File: config.mk
export PLATFORM = asap7
export DESIGN_NAME = waveform_meter
export DESIGN_NICKNAME = d
export VERILOG_FILES = /design/src/rtl/waveform_meter.sv
export SDC_FILE = /design/constraint.sdc
export NUM_CORES = 1
export LEC_CHECK = 0
export ABC_AREA = 1
export BUFFER_PORTS_ARGS = -buffer_cell BUFx3_ASAP7_75t_R
export CAP_MARGIN = 20
export CORE_MARGIN = 2.5
export CORE_UTILIZATION = 50
export CORNER = TC
export CTS_CLUSTER_DIAMETER = 5
export DETAILED_ROUTE_END_ITERATION = 10
export MAX_ROUTING_LAYER = M5
export PLACE_DENSITY = 0.71
export SLEW_MARGIN = 40
export SYNTH_ARGS = -nofsm -noshare
export SYNTH_HDL_FRONTEND = slang
export SYNTH_SLANG_ARGS = --single-unit
File: constraint.sdc
# times in ps, capacitances in fF
create_clock -name clk -period 353 [get_ports clk]
set_input_delay 17.65 -clock clk [delete_from_list [all_inputs] [get_ports clk]]
set_output_delay 17.65 -clock clk [all_outputs]
set_load 10 [all_outputs]
File: src/rtl/waveform_meter.sv
// Rising-crossing period and peak meter for an 8-bit sample stream, with hysteresis.
// Optional macro METER_TIMEOUT_EN: drop lock and flag timeout when the period counter saturates.
module waveform_meter #(
    parameter logic [7:0] THRESH = 8'd128,
    parameter logic [7:0] HYST   = 8'd8,
    parameter int         CNT_W  = 16
) (
    input  logic             clk,
    input  logic             reset,
    input  logic             sample_valid,
    input  logic [7:0]       sample_in,
    output logic [CNT_W-1:0] period,
    output logic [7:0]       peak_max,
    output logic [7:0]       peak_min,
    output logic             meas_valid,
    output logic             locked,
    output logic             timeout
);

    localparam logic [8:0]       HI_SUM  = {1'b0, THRESH} + {1'b0, HYST};
    localparam logic [7:0]       LO      = (THRESH > HYST) ? THRESH - HYST : 8'd0;
    localparam logic [7:0]       HI      = HI_SUM[8] ? 8'hFF : HI_SUM[7:0];
    localparam logic [CNT_W-1:0] CNT_MAX = '1;
    localparam logic [CNT_W-1:0] CNT_ONE = {{(CNT_W-1){1'b0}}, 1'b1};

    typedef enum logic {SEEK, RUN} state_e;

    state_e           state_q, state_d;
    logic             armed_q, armed_d;
    logic [CNT_W-1:0] cnt_q, cnt_d;
    logic [7:0]       run_max_q, run_max_d;
    logic [7:0]       run_min_q, run_min_d;
    logic [CNT_W-1:0] period_q, period_d;
    logic [7:0]       peak_max_q, peak_max_d;
    logic [7:0]       peak_min_q, peak_min_d;
    logic             meas_valid_q, meas_valid_d;
    logic             locked_q, locked_d;
    logic             timeout_q, timeout_d;
    logic             crossing;

    assign crossing = sample_valid && armed_q && (sample_in >= HI);

    always_comb begin
        state_d      = state_q;
        armed_d      = armed_q;
        cnt_d        = cnt_q;
        run_max_d    = run_max_q;
        run_min_d    = run_min_q;
        period_d     = period_q;
        peak_max_d   = peak_max_q;
        peak_min_d   = peak_min_q;
        meas_valid_d = 1'b0;
        locked_d     = locked_q;
        timeout_d    = timeout_q;

        if (crossing) begin
            armed_d = 1'b0;
            // The crossing sample itself belongs to the period it closes.
            if (state_q == RUN) begin
                period_d     = (cnt_q == CNT_MAX) ? CNT_MAX : cnt_q + CNT_ONE;
                peak_max_d   = (sample_in > run_max_q) ? sample_in : run_max_q;
                peak_min_d   = (sample_in < run_min_q) ? sample_in : run_min_q;
                meas_valid_d = 1'b1;
                locked_d     = 1'b1;
                timeout_d    = 1'b0;
            end
            state_d   = RUN;
            cnt_d     = '0;
            run_max_d = 8'h00;
            run_min_d = 8'hFF;
        end else if (sample_valid) begin
            if (sample_in <= LO) armed_d = 1'b1;
            if (state_q == RUN) begin
                cnt_d     = (cnt_q == CNT_MAX) ? CNT_MAX : cnt_q + CNT_ONE;
                run_max_d = (sample_in > run_max_q) ? sample_in : run_max_q;
                run_min_d = (sample_in < run_min_q) ? sample_in : run_min_q;
`ifdef METER_TIMEOUT_EN
                // Counter range exhausted: the signal is lost, re-acquire from scratch.
                if (cnt_d == CNT_MAX) begin
                    timeout_d = 1'b1;
                    locked_d  = 1'b0;
                    state_d   = SEEK;
                    armed_d   = 1'b0;
                end
`endif
            end
        end

`ifndef METER_TIMEOUT_EN
        timeout_d = 1'b0;
`endif
    end

    always_ff @(posedge clk) begin
        if (!reset) begin
            state_q      <= SEEK;
            armed_q      <= 1'b0;
            cnt_q        <= '0;
            run_max_q    <= 8'h00;
            run_min_q    <= 8'hFF;
            period_q     <= '0;
            peak_max_q   <= 8'h00;
            peak_min_q   <= 8'h00;
            meas_valid_q <= 1'b0;
            locked_q     <= 1'b0;
            timeout_q    <= 1'b0;
        end else begin
            state_q      <= state_d;
            armed_q      <= armed_d;
            cnt_q        <= cnt_d;
            run_max_q    <= run_max_d;
            run_min_q    <= run_min_d;
            period_q     <= period_d;
            peak_max_q   <= peak_max_d;
            peak_min_q   <= peak_min_d;
            meas_valid_q <= meas_valid_d;
            locked_q     <= locked_d;
            timeout_q    <= timeout_d;
        end
    end

    assign period     = period_q;
    assign peak_max   = peak_max_q;
    assign peak_min   = peak_min_q;
    assign meas_valid = meas_valid_q;
    assign locked     = locked_q;
    assign timeout    = timeout_q;

endmodule

Word-level counts from Yosys, hierarchy flattened. Cells that the tools add are included.

Memories kept: 0. RAM bits: 0. Latch bits: 0. Word-level logic and storage cells: 28. ROM bits: 0. Register bits: 68.

Multipliers: 0. Reduce and logical (&&, ||, !) cells: 7. Mux-type cells: 4. Bitwise gates (word level): 1. Equality and inequality tests: 1. Shift-type cells: 0. Magnitude comparators: 4. $add $sub $neg: 1. Divide/modulo/power cells: 0.

Operators with widths (count): $add A16 B1 Y16 const B (1); $eq A16 B16 Y1 const B (1); $mux W16 (1); $mux W8 (2); $ge A8 B8 Y1 const B (1); $gt A8 B8 Y1 (1); $le A8 B7 Y1 const B (1); $lt A8 B8 Y1 (1); $reduce_and A2 Y1 (4); $logic_and A1 B1 Y1 (2); $reduce_or A2 Y1 (1); $mux W1 (1); $not A1 Y1 (1).

Depth between registers and ports, before layout. Gate-level depths: netlist of run 1.

Depth in word-level cells: 3. Depth in mapped cells: 11. Depth with buffers taken out: 10.

Worst setup path after synthesis of run 1. OpenSTA, ideal clock, no wires.

Kind: reg2reg. From: register cnt_q[0]. To: register cnt_q[0]. Required time: 331.9 ps. Slack: 74.6 ps. Data arrival time: 257.3 ps. Stages on the path, launching flop included: 9. Path buffers: 1. Cells stage by stage: DFFHQNx1 > NOR2x1 > AND2x2 > NAND2x2 > NOR2x2 > AND3x1 > BUFx6f > NOR2x1 > AOI21x1.

Longest elaborated chain between the ends: 2. Elaborated cells between the ends (all ways): 3. Classes of those cells: 1 x add/sub; 1 x eq/ne; 1 x mux.

Ends and longest elaborated chain: start: declaration (RTL line 30) `logic [CNT_W-1:0] cnt_q, cnt_d;`; start signal: assignment (RTL line 110) `cnt_q <= cnt_d;`; $add A16 B1 Y16 or $eq A16 B16 Y1 (tied branches) (RTL line 74) `cnt_d = (cnt_q == CNT_MAX) ? CNT_MAX : cnt_q + CNT_ONE;`; $mux W16 * (RTL line 74).

Every way passes the cells marked *; elsewhere a longest branch is shown, timed or not. A chain may end at the register's enable or synchronous reset.

Worst setup path in the final report of run 1.
From: register cnt_q[0]. To: register cnt_q[4].

Same word-level chain as after synthesis.

==> flow_summary.ini, run 1 <==
[cts]
clock_sink_count = 68
max-clock-path-buffers = 2
cts_h_tree_depth = 3
clkSlewWorstSetupHoldPaths_ps = 34
clock_tree_from_tritoncts = done
cts_root_buf = BUFx2
numCtsBuffers = 9
clock_latency_at_the_later_pin_of_the_worst_skew_pair_ps = 65

[synth]
mean_syn_cell_area_um2 = 0.123
mapped_nets = 467
post_synthesis_sequential_area_ratio_pct = 35.3
synth_top_area_share_pct = 35.3
cell_area_after_synthesis_um2 = 56.1
synthCells = 456
yosysUniqueCellTypes = 27
post-synth-top-area-cell = DFFHQNx1
post_synthesis_register_bit_count = 68
netlist_top_cells_area = DFFHQNx1 35%, AOI21x1 14%, AO21x1 9.2%
synth-warning-count = 1

[route]
routed_wire_length_per_instance_um = 1.78
wl_um = 1040
vias = 3749
remaining_drcs = 0
route.antenna.remaining_nets = 0
detailedRoute.firstIterationViolations = 49
drt-vias-per-instance = 6.41
first_pass_drt_iterations = 2

[placed_design]
gpl.final_weighted_congestion = 0.571
placedInstanceArea_um2 = 61.2
port_buffers = 44
place.detailed.hpwl_um = 787
post_place_setup_slack_ps = 50.9
placed_cells_incl_taps = 561

[worst_hold_path]
hold_path_class = input port to flop

[worst_setup_path]
critPathRequiredTime_ps = 401
startpoint_type = flop
critical_path_most_common_cell = NOR2x1
timing.critical_path.arrival_ps = 354
criticalPathCategory = flop to flop
path_delay_family = simple AND/OR/NAND/NOR gates
reg2reg_setup_slack_ps = 48
crit_path_max_fanout = 8
timing.critical_path.buf_inv = 1
crit_path_capture_type = flop
delay_of_the_slowest_critical_path_stage_ps = 76
timing.critical_path.slowest_stage_cell = DFFHQNx1
worstPathCellList = NOR2x1 > AND2x2 > NAND2x2 > NOR2x2 > AND3x1 > BUFx6f > NOR2x1 > AOI21x1

[global_route]
grt_util_all_layers_pct = 6.86
grt_pass1_wl_um = 1700
grt_remaining_overflow = 0
grt_max_degree = 32
grt_pass1_vias = 3630

[run]
max_cap_violations = 0

[sta]
finalClockSkew_ps = 6.85
finalCritPeriodShare_pct = 86.5
slew_viol_final = 0
max_clock_freq_mhz = 3270
min_period_ps = 305
final_critical_path_setup_slack_ps = 47.6
worst_max_slew_pin_slew_ps = 163
fin_setup_tns_ps = 0
hold_violation_total_from_the_final_report = 0
rsz0062_at_grt = false
setup_violations = 0
timing.slew.headroom_pct = 49.0

[layout]
finalNonFillerCells = 585
n_antenna_cell = 0
post_route_cells_drive_above_1_share_pct = 25.9
layout_common_cells = 68 x AOI21x1, 68 x DFFHQNx1, 67 x INVx1
layout_area_growth_over_synthesis_pct = 12.3
fillerInstances = 603
nNetsFinal = 515
post-route-cell-area_um2 = 63.0

[power]
power.ir.vdd_worst_mv = 2.81
p_leak_nw = 60.2
power.density_cell_area_nw_per_um2 = 6590

[floorplanning]
placement_rows = 38
die_height_um = 15.6
pin_count = 46
design.core.area_um2 = 108
die_width_um = 15.6
die_area_um2 = 243
start_util_pct = 52.0

[status]
status = completed
## state kept, by name (all words and copies together), names as in the netlist
name        count
peak_min        8
cnt_q          16
armed_q         1
period         16
run_max_q       8
run_min_q       8
state_q         1
meas_valid      1
locked          1
peak_max        8
## layout make-up
cell class,count,area [um^2],area share [%]
Clock buffer,13,1.04,1.64
Clock inverter,3,0.248,0.393
Inverter,71,3.18,5.04
Multi-Input combinational cell,291,31.0,49.2
Sequential cell,68,19.8,31.5
Tap cell,76,2.22,3.52
Tie cell,1,0.0437,0.0694
Timing Repair Buffer,62,5.48,8.70
## synth_stat cells
cell / number
NAND2x1: 31
INVx1: 67
BUFx3: 2
MAJx2: 4
BUFx2: 20
AO21x1: 59
OA21x2: 14
NAND2x2: 6
INVx2: 3
MAJx3: 1
NOR2x2: 2
BUFx6f: 3
AND3x1: 6
XOR2x1: 1
AND2x2: 8
DFFHQNx1: 68
OA211x2: 1
OAI21x1: 28
AOI21x1: 68
NOR2x1: 33
OR3x1: 2
XNOR2x2: 4
TIELOx1: 1
OR4x1: 4
INVx3: 1
NAND3x1: 9
XOR2x2: 10
## worst paths after layout
path	to	startpoint	cells after the start
worst max register to register	cnt_q[4]	cnt_q[0]	8
worst max-delay path	cnt_q[4]	cnt_q[0]	8
worst min register to register	locked	locked	2
worst min-delay path	armed_q	sample_valid	3
## metrics by stage
step           total power [W]  hold slack (ps)  util (%)
6_report              0.000415             7.45      58.4
5_1_grt               0.000430             1.08      58.4
4_1_cts               0.000419             3.62      58.3
3_5_place_dp          0.000297             43.8      56.6
3_3_place_gp          0.000297             43.8      56.6
2_1_floorplan         0.000290             20.7         -
## worst register-to-register path, stage by stage, from the launching register on
cell and delay (ps):
DFFHQNx1 76, NOR2x1 21, AND2x2 29, NAND2x2 18, NOR2x2 27, AND3x1 54
BUFx6f 34, NOR2x1 19, AOI21x1 14
## routing by layer
layer	vias to the layer above	wire length (um)	GRT usage, %
M5	0	36	1.92
M3	123	533	11.1
M6	0	0	-
M4	45	64	1.47
M2	2013	409	11.0
M7	-	0	-
M1	1568	-	-
## logic make-up (layout without fill, tap and decap cells)
group,Yosys count,after routing,synth area share (%)
buffers and inverters,96,149,9.35
other,1,1,0.0779
adder cells (fa/ha/maj),5,5,1.19
XOR/XNOR,15,15,4.31
AO/OA/AOI/OAI,170,170,31.9
flip-flops,68,68,35.3
AND/OR/NAND/NOR,101,101,17.8
## power by group
| group | leakage (nW) | switching (W) | internal (W) |
|---|---|---|---|
| clock network | 1.30 | 0.0000819 | 0.0000453 |
| logic | 44.0 | 0.0000339 | 0.0000206 |
| registers | 14.8 | 0.00000329 | 0.000230 |
## repair_timing
item,in CTS,in global routing
hold endpoints to repair,13,1
hold buffers,7,1
gates resized for setup,0,0
setup buffers,0,0
Note: power is estimated with default switching activity, not from simulation.
==> run 2, diff against run 1 <==
--- a/config.mk
+++ b/config.mk
@@ -15,6 +15,7 @@
 export DETAILED_ROUTE_END_ITERATION = 10
 export MAX_ROUTING_LAYER = M5
 export PLACE_DENSITY = 0.71
+export REMOVE_ABC_BUFFERS = 1
 export SLEW_MARGIN = 40
 export SYNTH_ARGS = -nofsm -noshare
 export SYNTH_HDL_FRONTEND = slang
==> constraint.sdc (replaced) <==
# times in ps, capacitances in fF
create_clock -name clk -period 353 [get_ports clk]
set_input_delay 17.65 -clock clk [delete_from_list [all_inputs] [get_ports clk]]
set_output_delay 17.65 -clock clk [all_outputs]
set_load 1 [all_outputs]
==> run 2 against run 1 <==
  * Clock power grew 43%
  * Combinational power shrank 3%
  * Routed wire length up 2.0%
  * Sequential power about the same
  * Cell count decreased by 0.17%
  * Via count shrank 0.13%
  * Register-to-register slack better by 4 ps
  * Power increased by 13%
  * Sequential cell count did not move
  * Final area is 0.86% higher
  * Critical endpoint is now peak_min[0]
  * Largest cell class unchanged
  * Highest routed layer unchanged
==> flow_summary.ini, run 2 (synthesis results as in run 1) <==
[floorplanning]
design.core.area_um2 = 108
placement_rows = 38
start_util_pct = 52.0
die_area_um2 = 243
die_width_um = 15.6
die_height_um = 15.6
pin_count = 46

[worst_setup_path]
timing.critical_path.arrival_ps = 352
reg2regPathDepth = 8
reg2reg_setup_slack_ps = 52
crit_path_max_fanout = 8
startpoint_type = flop
criticalPathCategory = flop to flop
crit_path_capture_type = flop
worst_flop_to_flop_path_endpoint = peak_min[0]
launching_element_of_the_worst_setup_path = run_min_q[3]
rr_startpoint = run_min_q[3]
critPathRequiredTime_ps = 403
crit_path_end = peak_min[0]

[power]
p_leak_nw = 60.9
power.ir.vdd_worst_mv = 5.58
design_power_total_w = 0.000469
power.switching_w = 0.000124
seq_power_share_pct = 49.8
power.density_cell_area_nw_per_um2 = 7370
cellInternalPower_w = 0.000345
swShare_pct = 26.5
pwr-share-clk_pct = 38.8
share_comb_of_total_power_pct = 11.3

[sta]
hold_violation_total_from_the_final_report = 0
finalClockSkew_ps = 6.46
min_period_ps = 301
slew_viol_final = 0
max_clock_freq_mhz = 3320
setup_violations = 0
final_critical_path_setup_slack_ps = 51.7
rsz0062_at_grt = false
timing.hold.ws_ps = 7.68
finalCritPeriodShare_pct = 85.4
worst_max_slew_pin_slew_ps = 181
timing.slew.headroom_pct = 43.4

[cts]
numCtsBuffers = 9
clkSlewWorstSetupHoldPaths_ps = 38
postCtsSetupBuffers = 0
clock_tree_from_tritoncts = done
max-clock-path-buffers = 2
cts_root_buf = BUFx2
cts_h_tree_depth = 3
clock_sink_count = 68
clock_latency_at_the_later_pin_of_the_worst_skew_pair_ps = 67

[layout]
post_route_cells_drive_above_1_share_pct = 25.8
layout_area_growth_over_synthesis_pct = 13.3
layout_common_cells = 68 x AOI21x1, 68 x DFFHQNx1, 67 x INVx1
n_antenna_cell = 0
post-route-cell-area_um2 = 63.6
fillerInstances = 598
nNetsFinal = 514

[global_route]
grt_util_all_layers_pct = 6.95
grt_max_degree = 34
grt_remaining_overflow = 0
grt_pass1_vias = 3634
grt_pass1_wl_um = 1740

[route]
route.antenna.remaining_nets = 0
wl_um = 1060
routed_wire_length_per_instance_um = 1.82
remaining_drcs = 0
detailedRoute.firstIterationViolations = 49
vias = 3744
first_pass_drt_iterations = 2
drt-vias-per-instance = 6.41

[placed_design]
place.detailed.hpwl_um = 753
post_place_setup_slack_ps = 57.5
port_buffers = 44
gpl.final_weighted_congestion = 0.558
placedInstanceArea_um2 = 60.9

[run]
max_cap_violations = 0

[status]
status = completed

[worst_hold_path]
hold_path_class = input port to flop
-- run 2: routing by layer --
metal / GRT usage (%) / vias to the layer above / part of all wire, % / routed length (um)
M6: - / 0 / 0 / 0
M5: 1.51 / 0 / 2.3 / 25
M3: 10.7 / 122 / 49 / 524
M1: - / 1566 / - / -
M2: 11.8 / 2026 / 41 / 437
M7: - / - / 0 / 0
M4: 1.95 / 30 / 7.1 / 76
-- run 2: worst min path at each step --
| stage | to | depth (start not counted) | slack (ps) | start |
|---|---|---|---|---|
| after floorplan | peak_max[7] | 1 | 21 | reset |
| after global placement | state_q | 2 | 43 | reset |
| after detailed placement | state_q | 2 | 43 | reset |
| after CTS | peak_max[7] | 4 | 0.4 | reset |
| after global routing | peak_min[2] | 5 | 5 | sample_in[2] |
| final | peak_min[2] | 5 | 8 | sample_in[2] |
-- run 2: power by group through the flow --
stage               Clock (W)  Sequential (W)  Combinational [W]
floorplan                   0        0.000244          0.0000401
global placement            0        0.000244          0.0000510
detailed placement          0        0.000244          0.0000515
CTS                  0.000184        0.000234          0.0000530
global route         0.000191        0.000234          0.0000558
finish               0.000182        0.000234          0.0000531
-- run 2: cell type report --
class | count | area [um^2] | share of cell area (%)
Multi-Input combinational cell | 291 | 31.0 | 48.8
Inverter | 71 | 3.18 | 5.00
Clock buffer | 13 | 1.72 | 2.71
Clock inverter | 3 | 0.262 | 0.413
Sequential cell | 68 | 19.8 | 31.2
Tap cell | 76 | 2.22 | 3.49
Tie cell | 1 | 0.0437 | 0.0688
Timing Repair Buffer | 61 | 5.32 | 8.37
-- run 2: what timing repair did --
| item | 4_1_cts | 5_1_grt |
|---|---|---|
| hold buffers | 7 | 2 |
| hold endpoints to repair | 13 | 2 |
| gates resized for setup | 0 | 0 |
-- run 2: through the flow --
stage,instances,TNS [ps],utilization (%)
5_1_grt,584,0,58.9
2_1_floorplan,431,-5316,-
4_1_cts,582,0,58.7
3_5_place_dp,559,0,56.4
3_3_place_gp,559,0,56.4
6_report,584,0,58.9
-- run 2: critical path, stage by stage, from the launching register on --
cell	delay, ps
DFFHQNx1	77
XOR2x1	34
NAND2x1	17
NOR2x1	14
OAI21x1	50
NAND2x2	38
NOR2x1	20
NOR2x1	19
AOI21x1	14
==> run 3, diff against run 2 <==
--- a/config.mk
+++ b/config.mk
@@ -13,6 +13,7 @@
 export CORNER = TC
 export CTS_CLUSTER_DIAMETER = 5
 export DETAILED_ROUTE_END_ITERATION = 10
+export GPL_TIMING_DRIVEN = 0
 export MAX_ROUTING_LAYER = M5
 export PLACE_DENSITY = 0.71
 export REMOVE_ABC_BUFFERS = 1
==> run 3 against run 2 <==
  * Sequential cell count unchanged
  * Via count decreased by 0.45%
  * Cell count increased by 0.17%
  * Sequential share of layout area decreased by 0.13 points
  * Worst hold slack got worse by 1.4 ps
  * Utilization increased by 0.24 points
  * Clock-buffer cell count unchanged
  * Worst setup slack got worse by 35 ps
  * Die area unchanged
  * Critical path type unchanged
  * Highest routed layer unchanged
==> flow_summary.ini, run 3 (synthesis results as in run 1) <==
[power]
power.density_cell_area_nw_per_um2 = 6830
p_leak_nw = 62.5
power.ir.vdd_worst_mv = 3.48
design_power_total_w = 0.000436

[placed_design]
gpl.final_weighted_congestion = 0.562
placed_cells_incl_taps = 562
place.detailed.hpwl_um = 786
port_buffers = 44

[route]
wl_m4_um = 77
wl_um = 1040
drt-vias-per-instance = 6.37
routedLengthm2_um = 422
vias = 3727
route.m3.wl_um = 513
routed_wire_length_per_instance_um = 1.77
detailedRoute.firstIterationViolations = 63
first_pass_drt_iterations = 2
route.antenna.remaining_nets = 0
remaining_drcs = 0

[global_route]
grt_pass1_vias = 3628
grt_max_degree = 32
grt_remaining_overflow = 0
grt_util_all_layers_pct = 6.85
grt_pass1_wl_um = 1710

[status]
status = completed

[worst_setup_path]
worstPathCellList = NOR2x1 > AND2x2 > NAND2x2 > NOR2x2 > AND3x1 > NOR2x1 > AOI21x1
timing.critical_path.buf_inv = 0
crit_path_capture_type = flop
critical_path_most_common_cell = NOR2x1
path_delay_family = simple AND/OR/NAND/NOR gates
timing.critical_path.arrival_ps = 387
critPathRequiredTime_ps = 404
startpoint_type = flop
delay_of_the_slowest_critical_path_stage_ps = 87
criticalPathCategory = flop to flop
crit_path_max_fanout = 12
timing.critical_path.slowest_stage_cell = AND3x1

[worst_hold_path]
hold_path_class = input port to flop

[layout]
layout_common_cells = 68 x AOI21x1, 68 x DFFHQNx1, 64 x INVx1
utilization_pct = 59.1
layout_area_growth_over_synthesis_pct = 13.7
post_route_cells_drive_above_1_share_pct = 26.5
n_antenna_cell = 0
finalNonFillerCells = 585
nNetsFinal = 516

[sta]
rsz0062_at_grt = false
hold_violation_total_from_the_final_report = 0
finalClockSkew_ps = 5.96
worst_max_slew_pin_slew_ps = 174
min_period_ps = 336
setup_violations = 0
slew_viol_final = 0
fin_setup_tns_ps = 0
finalCritPeriodShare_pct = 95.2
timing.slew.headroom_pct = 45.5
max_clock_freq_mhz = 2970

[floorplanning]
design.core.area_um2 = 108
pin_count = 46
die_height_um = 15.6
placement_rows = 38
start_util_pct = 52.0
die_area_um2 = 243
die_width_um = 15.6

[cts]
post_cts.resized_instances = 0
numCtsBuffers = 9
cts_root_buf = BUFx2
clock_latency_at_the_later_pin_of_the_worst_skew_pair_ps = 66
clkSlewWorstSetupHoldPaths_ps = 36
clock_tree_from_tritoncts = done
max-clock-path-buffers = 2
cts_h_tree_depth = 3
clock_sink_count = 68

[run]
max_cap_violations = 0
## run 3: per-stage QoR
stage	setup WS (ps)	instance area, um^2	hold WS [ps]
global route	1.17	63.8	1.06
detailed placement	18.2	61.7	44.1
finish	16.8	63.8	6.33
global placement	-225	60.1	43.1
CTS	16.6	63.8	3.25
floorplan	-122	54.1	20.7
## run 3: what timing repair did
| action | 4_1_cts | 5_1_grt |
|---|---|---|
| setup buffers | 0 | 0 |
| hold buffers | 7 | 1 |
| endpoints found under the hold margin | 13 | 1 |
## run 3: area by class of cell
cell class,count,area [um^2]
Tap cell,76,2.22
Clock buffer,13,1.34
Sequential cell,68,19.8
Clock inverter,2,0.175
Multi-Input combinational cell,291,31.0
Inverter,71,3.22
Timing Repair Buffer,63,6.01
Tie cell,1,0.0437
Fill cell,576,44.2
## run 3: worst paths after layout
kind	start	endpoint	slack, ps	cells past startpoint
worst max register to register	cnt_q[0]	period[1]	17	7
worst max-delay path	cnt_q[0]	period[1]	17	7
worst min-delay path	reset	state_q	6	4
worst min register to register	period[0]	period[0]	65	2
## run 3: tightest hold or removal path: cells and delay by family
family                 cells  cell delay, ps
buffers and inverters      3              55
AOI/OAI and AO/OA          1              18
## run 3: routing by layer
layer,global-route usage (%),share of wire [%]
M4,2.78,7.4
M7,-,0
M2,10.9,41
M5,1.17,2.3
M6,-,0
M3,10.7,49
## run 3: power by group
group | switching [W] | total (W) | leakage (nW) | internal, W
Clock | 0.0000828 | 0.000149 | 1.81 | 0.0000666
Combinational | 0.0000322 | 0.0000530 | 45.9 | 0.0000208
Sequential | 0.00000327 | 0.000234 | 14.8 | 0.000230
Total | 0.000118 | 0.000436 | 62.5 | 0.000318
